**src/rtl/sic1_sequencer.sv**
```systemverilog
// SIC1 (SUBLEQ) instruction sequencer: fetch, operand load, subtract, write-back, branch.
// Optional single-step input enabled by defining SIC1_STEP_EN.
module sic1_sequencer #(
  parameter logic [7:0] RESET_PC = 8'd0,
  parameter logic [7:0] ADDR_MAX = 8'd252
) (
  input  logic       clk,
  input  logic       rst_n,
  input  logic       run,
`ifdef SIC1_STEP_EN
  input  logic       step,
`endif
  output logic       busy,
  output logic       halted,
  output logic [7:0] pc,
  output logic [5:0] ra_addr,
  output logic [5:0] rb_addr,
  output logic [1:0] pc_low,
  output logic [1:0] rb_byte_idx,
  input  logic [7:0] in_A,
  input  logic [7:0] in_B,
  input  logic [7:0] in_C,
  input  logic [7:0] rb_byte,
  output logic       wr_en,
  output logic [7:0] wr_addr,
  output logic [7:0] wr_byte
);

  typedef enum logic [2:0] {
    S_IDLE, S_FETCH, S_DECODE, S_LOAD_A, S_LOAD_B, S_WRITE, S_HALT
  } state_t;

  state_t     state_q, state_d;
  logic [7:0] pc_q, pc_d;
  logic [7:0] a_q, a_d, b_q, b_d, c_q, c_d;
  logic [7:0] va_q, va_d, vb_q, vb_d;
  logic [5:0] ra_q, ra_d, rb_q, rb_d;
  logic [1:0] rbi_q, rbi_d;
  logic       wr_en_q, wr_en_d;
  logic [7:0] wr_addr_q, wr_addr_d, wr_byte_q, wr_byte_d;
  logic       busy_q, busy_d, halted_q, halted_d;
  logic       single_q, single_d;
  logic       start_c, single_c, taken_c, halt_c;
  logic [7:0] r_c;
  logic [8:0] next_pc_c;

  // Start condition from IDLE; a step request runs one instruction only
`ifdef SIC1_STEP_EN
  assign start_c  = (run | step) & ~halted_q;
  assign single_c = step;
`else
  assign start_c  = run & ~halted_q;
  assign single_c = 1'b0;
`endif

  // Subtract result, branch decision and 9-bit next PC
  assign r_c       = va_q - vb_q;
  assign taken_c   = (r_c == 8'd0) | r_c[7];
  assign next_pc_c = taken_c ? {1'b0, c_q} : ({1'b0, pc_q} + 9'd3);
  assign halt_c    = next_pc_c > {1'b0, ADDR_MAX};

  // State and datapath registers
  always_ff @(posedge clk) begin
    if (!rst_n) begin
      state_q   <= S_IDLE;
      pc_q      <= RESET_PC;
      a_q       <= 8'd0;
      b_q       <= 8'd0;
      c_q       <= 8'd0;
      va_q      <= 8'd0;
      vb_q      <= 8'd0;
      ra_q      <= 6'd0;
      rb_q      <= 6'd0;
      rbi_q     <= 2'd0;
      wr_en_q   <= 1'b0;
      wr_addr_q <= 8'd0;
      wr_byte_q <= 8'd0;
      busy_q    <= 1'b0;
      halted_q  <= 1'b0;
      single_q  <= 1'b0;
    end else begin
      state_q   <= state_d;
      pc_q      <= pc_d;
      a_q       <= a_d;
      b_q       <= b_d;
      c_q       <= c_d;
      va_q      <= va_d;
      vb_q      <= vb_d;
      ra_q      <= ra_d;
      rb_q      <= rb_d;
      rbi_q     <= rbi_d;
      wr_en_q   <= wr_en_d;
      wr_addr_q <= wr_addr_d;
      wr_byte_q <= wr_byte_d;
      busy_q    <= busy_d;
      halted_q  <= halted_d;
      single_q  <= single_d;
    end
  end

  // Next-state and next-output logic
  always_comb begin
    state_d   = state_q;
    pc_d      = pc_q;
    a_d       = a_q;
    b_d       = b_q;
    c_d       = c_q;
    va_d      = va_q;
    vb_d      = vb_q;
    ra_d      = ra_q;
    rb_d      = rb_q;
    rbi_d     = rbi_q;
    wr_en_d   = 1'b0;
    wr_addr_d = wr_addr_q;
    wr_byte_d = wr_byte_q;
    halted_d  = halted_q;
    single_d  = single_q;
    case (state_q)
      S_IDLE: begin
        if (start_c) begin
          state_d  = S_FETCH;
          ra_d     = pc_q[7:2];
          rb_d     = pc_q[7:2] + 6'd1;
          single_d = single_c;
        end
      end
      S_FETCH: state_d = S_DECODE;
      S_DECODE: begin
        a_d     = in_A;
        b_d     = in_B;
        c_d     = in_C;
        ra_d    = in_A[7:2];
        rb_d    = in_B[7:2];
        rbi_d   = in_B[1:0];
        state_d = S_LOAD_A;
      end
      S_LOAD_A: begin
        va_d    = rb_byte;
        state_d = S_LOAD_B;
      end
      S_LOAD_B: begin
        vb_d      = rb_byte;
        wr_en_d   = 1'b1;
        wr_addr_d = a_q;
        wr_byte_d = va_q - rb_byte;
        state_d   = S_WRITE;
      end
      S_WRITE: begin
        single_d = 1'b0;
        if (halt_c) begin
          halted_d = 1'b1;
          state_d  = S_HALT;
        end else begin
          pc_d = next_pc_c[7:0];
          if (run && !single_q) begin
            state_d = S_FETCH;
            ra_d    = next_pc_c[7:2];
            rb_d    = next_pc_c[7:2] + 6'd1;
          end else begin
            state_d = S_IDLE;
          end
        end
      end
      S_HALT:  state_d = S_HALT;
      default: state_d = S_IDLE;
    endcase
    busy_d = (state_d != S_IDLE) && (state_d != S_HALT);
  end

  // In DECODE the A operand address only exists on in_A, so it is forwarded directly
  assign rb_addr     = (state_q == S_DECODE) ? in_A[7:2] : rb_q;
  assign rb_byte_idx = (state_q == S_DECODE) ? in_A[1:0] : rbi_q;

  // Write is suppressed in a cycle where reset is asserted
  assign wr_en   = wr_en_q & rst_n;
  assign wr_addr = wr_addr_q;
  assign wr_byte = wr_byte_q;
  assign ra_addr = ra_q;
  assign pc      = pc_q;
  assign pc_low  = pc_q[1:0];
  assign busy    = busy_q;
  assign halted  = halted_q;

endmodule
```
**config.mk**
```make
export PLATFORM = ihp-sg13g2
export DESIGN_NAME = sic1_sequencer
export DESIGN_NICKNAME = d
export VERILOG_FILES = /design/src/rtl/sic1_sequencer.sv
export SDC_FILE = /design/constraint.sdc
export NUM_CORES = 1
export LEC_CHECK = 0
export ABC_AREA = 1
export BUFFER_PORTS_ARGS = -buffer_cell sg13g2_buf_2
export CORE_MARGIN = 22
export CORE_UTILIZATION = 60
export DETAILED_ROUTE_END_ITERATION = 7
export PLACE_DENSITY = 0.86
export SLEW_MARGIN = 25
export SYNTH_ARGS = -nofsm -noshare
export SYNTH_HDL_FRONTEND = slang
export SYNTH_SLANG_ARGS = --single-unit
```
**constraint.sdc**
```tcl
create_clock -name clk -period 2.75 [get_ports clk]
set_input_delay 0.55 -clock clk [delete_from_list [all_inputs] [get_ports clk]]
set_output_delay 0.55 -clock clk [all_outputs]
set_load 0.01 [all_outputs]
```
==> results.toml <==
[yosys]
syn_avg_cell_area_um2 = 14.5
postSynthRegisterBits = 76
syn-cell-area_um2 = 7770
yosys-top-cells-area = "dfrbpq_1 48%, a21oi_1 9.1%, o21ai_1 7.7%"
synth.top_cell.area_share_pct = 47.9
synth_top_area_cell = "dfrbpq_1"
synth_most_common_cell = "a21oi_1"
synth.yosys.seq_area_share_pct = 47.9
synth-warning-count = 1
synth_top_flop_cell = "dfrbpq_1"
yosys.cell_types.count = 29
ys_top_cells_by_count = "78 x a21oi_1, 76 x dfrbpq_1, 70 x nand2_1"
netlist_instances = 538

[power_and_ir_drop]
report.power.total_mw = 2.75
total_leakage_power_nw = 241
power_per_cell_area_nw_per_um2 = 292
irDropWorstVdd_mv = 3.65

[detailed_routing]
detail-route-antenna-nets = 0
detail_route.iter0.violations = 299
drc = 0
routed_wirelength_mm = 15.9
num_vias = 3988
average_wire_per_cell_in_the_routed_design_um = 22.3
vias_per_cell = 5.57
drt_pre_antenna_iters = 4

[critical_path]
cp_num_buf_inv = 3
timing.critical_path.arrival_ns = 2.42
worst_setup_path_end_kind = "flop"
critPathMaxFanout = 8
cpMaxStageDelayCell = "dfrbpq_1"
crit_top_cell = "nand2_2"
setup.reg_to_reg.worst_slack_ns = 0.56
setup.worst_path.class = "flop to flop"
cp_slowest_stage_delay_ns = 0.22
critPathLaunch = "va_q[3]"
worstPathCellList = "inv_2 > a22oi_1 > nand4_1 > nor4_1 > nand2_2 > buf_1 > nand3_1 > nand2_2 > nand2_1 > nor2_2 > nand2_2 > nand4_1 > nand2_2 > buf_1 > nand2_1 > nor2b_1 > nor2_1"
critical_path.top_delay_family = "simple AND/OR/NAND/NOR gates"
critical_path_required_ns = 2.98
rr_startpoint = "va_q[3]"
startpoint_type = "flop"

[global_routing]
grt_pass1_wl_mm = 24.9
grt_pass1_vias = 3934
global_route.overflow_total = 0
grt_use_total_pct = 8.98
grt_start_max_net_pins = 17
number_of_antenna_violations_at_the_first_check_in_global_routing = 0

[outcome]
status = "finished with violations"
failing_checks = "fanout limit"

[timing]
finClkSkew_ns = 0.00415
fin_setup_tns_ns = 0
worst-slew-pin-transition_ns = 0.313
fin_crit_sh_pct = 79.6
maxSlewViolCount = 0
fanout_violations = 1
grt_setup_unrepaired = "no"
timing.max_slew.rel_slack_pct = 87.5
hold-worst-slack_ns = 0.292
post-route-min-period_ns = 2.19
timing.fmax_ghz = 0.457
finalHoldViolCount = 0
finalSetupViolCount = 0

[clock_tree]
cts_tree = "built"
clock_latency_ns = 0.34
tritoncts_num_sinks = 76
htreeDepth = 4
cts_hold_repair.buffers = 0
cts_buffers = 17
post_cts_resize_count = 0
post-cts-setup-buffers = 0
root_buffer = "buf_4"
clk_pin_slew_ns = 0.03
bufs_on_longest_clock_path = 2

[floorplan]
nWellTaps = 0
design.die.area_um2 = 24900
start_util_pct = 62.6
num_io_pins = 78
row_count = 29
coreArea_um2 = 12400
die-width_um = 158
die-height_um = 158

[job]
timing.max_cap.violations = 0

[cells_and_area]
finalInstanceArea_um2 = 9390
fillCellCount = 575
post_layout_nonfiller_instances = 716
syn_to_final_growth_pct = 20.8
post_route_cells_drive_above_1_share_pct = 19.4
diodes = 0
final_nets = 749

[worst_hold_path]
worst_hold_startpoint = "a_q[6]"
holdCritPathClass = "flop to flop"

[placement]
place_area_um2 = 8980
detailedPlacementHpwl_mm = 12.8
placed_cells_incl_taps = 695
place.port_buffers = 77
routabilityCongestion = 0.530
-- path summary, 6_finish.rpt --
kind	cells after the start	end
min	2	wr_addr[6]
min reg2reg	2	wr_addr[6]
max reg2reg	17	rb_q[4]
max	17	rb_q[4]
-- power breakdown --
group	internal (mW)	switching [mW]
clock	0.443	0.296
combinational	0.141	0.254
sequential	1.58	0.0278
-- worst min-delay path: stages, from the launching register on --
cell and delay (ns):
dfrbpq_1 0.18, inv_1 0.03, a21oi_1 0.05
-- sequential cells by signal, summed over array words and instances, names as in the netlist --
signal   cells
a_q          8
c_q          8
pc           8
va_q         8
vb_q         8
wr_addr      8
wr_byte      8
ra_addr      6
rb_q         6
state_q      3
rbi_q        2
busy         1
halted       1
wr_en_q      1
-- layout make-up --
cell class	instances	area, µm²	share of cell area [%]
Sequential cell	76	3720	39.6
Multi-Input combinational cell	361	3350	35.6
Timing Repair Buffer	112	953	10.1
Tie cell	76	552	5.87
Inverter	70	403	4.29
Clock buffer	17	392	4.17
Clock inverter	4	21.8	0.232
-- logic make-up after synthesis --
group / after synthesis / share of synthesized area [%]
buffers and inverters: 100 / 8.96
XOR/XNOR: 24 / 4.48
AO/OA/AOI/OAI: 151 / 17.9
other: 1 / 0.0934
flip-flops: 76 / 47.9
AND/OR/NAND/NOR: 186 / 20.7
-- cell usage in the layout (no fill, tap or decap), drive strengths merged, types with 2 or more instances in the layout --
cell and instances:
tiehi 76, nor2b 8, o21ai 66, xnor2 22, a21oi 78, xor2 2, nand4 3, nand2b 5
nand3 29, a22oi 4, inv 74, nand2 94, nor2 38, nor4 3, dfrbpq 76, a21o 2
nor3 5, buf 129
-- layer usage --
metal	vias to the layer above	global-route usage [%]	routed length, µm
Metal5	-	0	24
Metal1	2089	-	-
Metal4	4	0.377	706
Metal3	138	12.8	6460
Metal2	1757	24.3	8740
-- metrics by stage --
stage          setup slack, ns  util (%)
6_report                 0.561      75.6
5_1_grt                  0.362      75.6
4_1_cts                  0.607      75.6
3_5_place_dp             0.637      72.3
3_3_place_gp             0.694      72.3
2_1_floorplan             1.03         -
(Power assumes the default switching activity.)
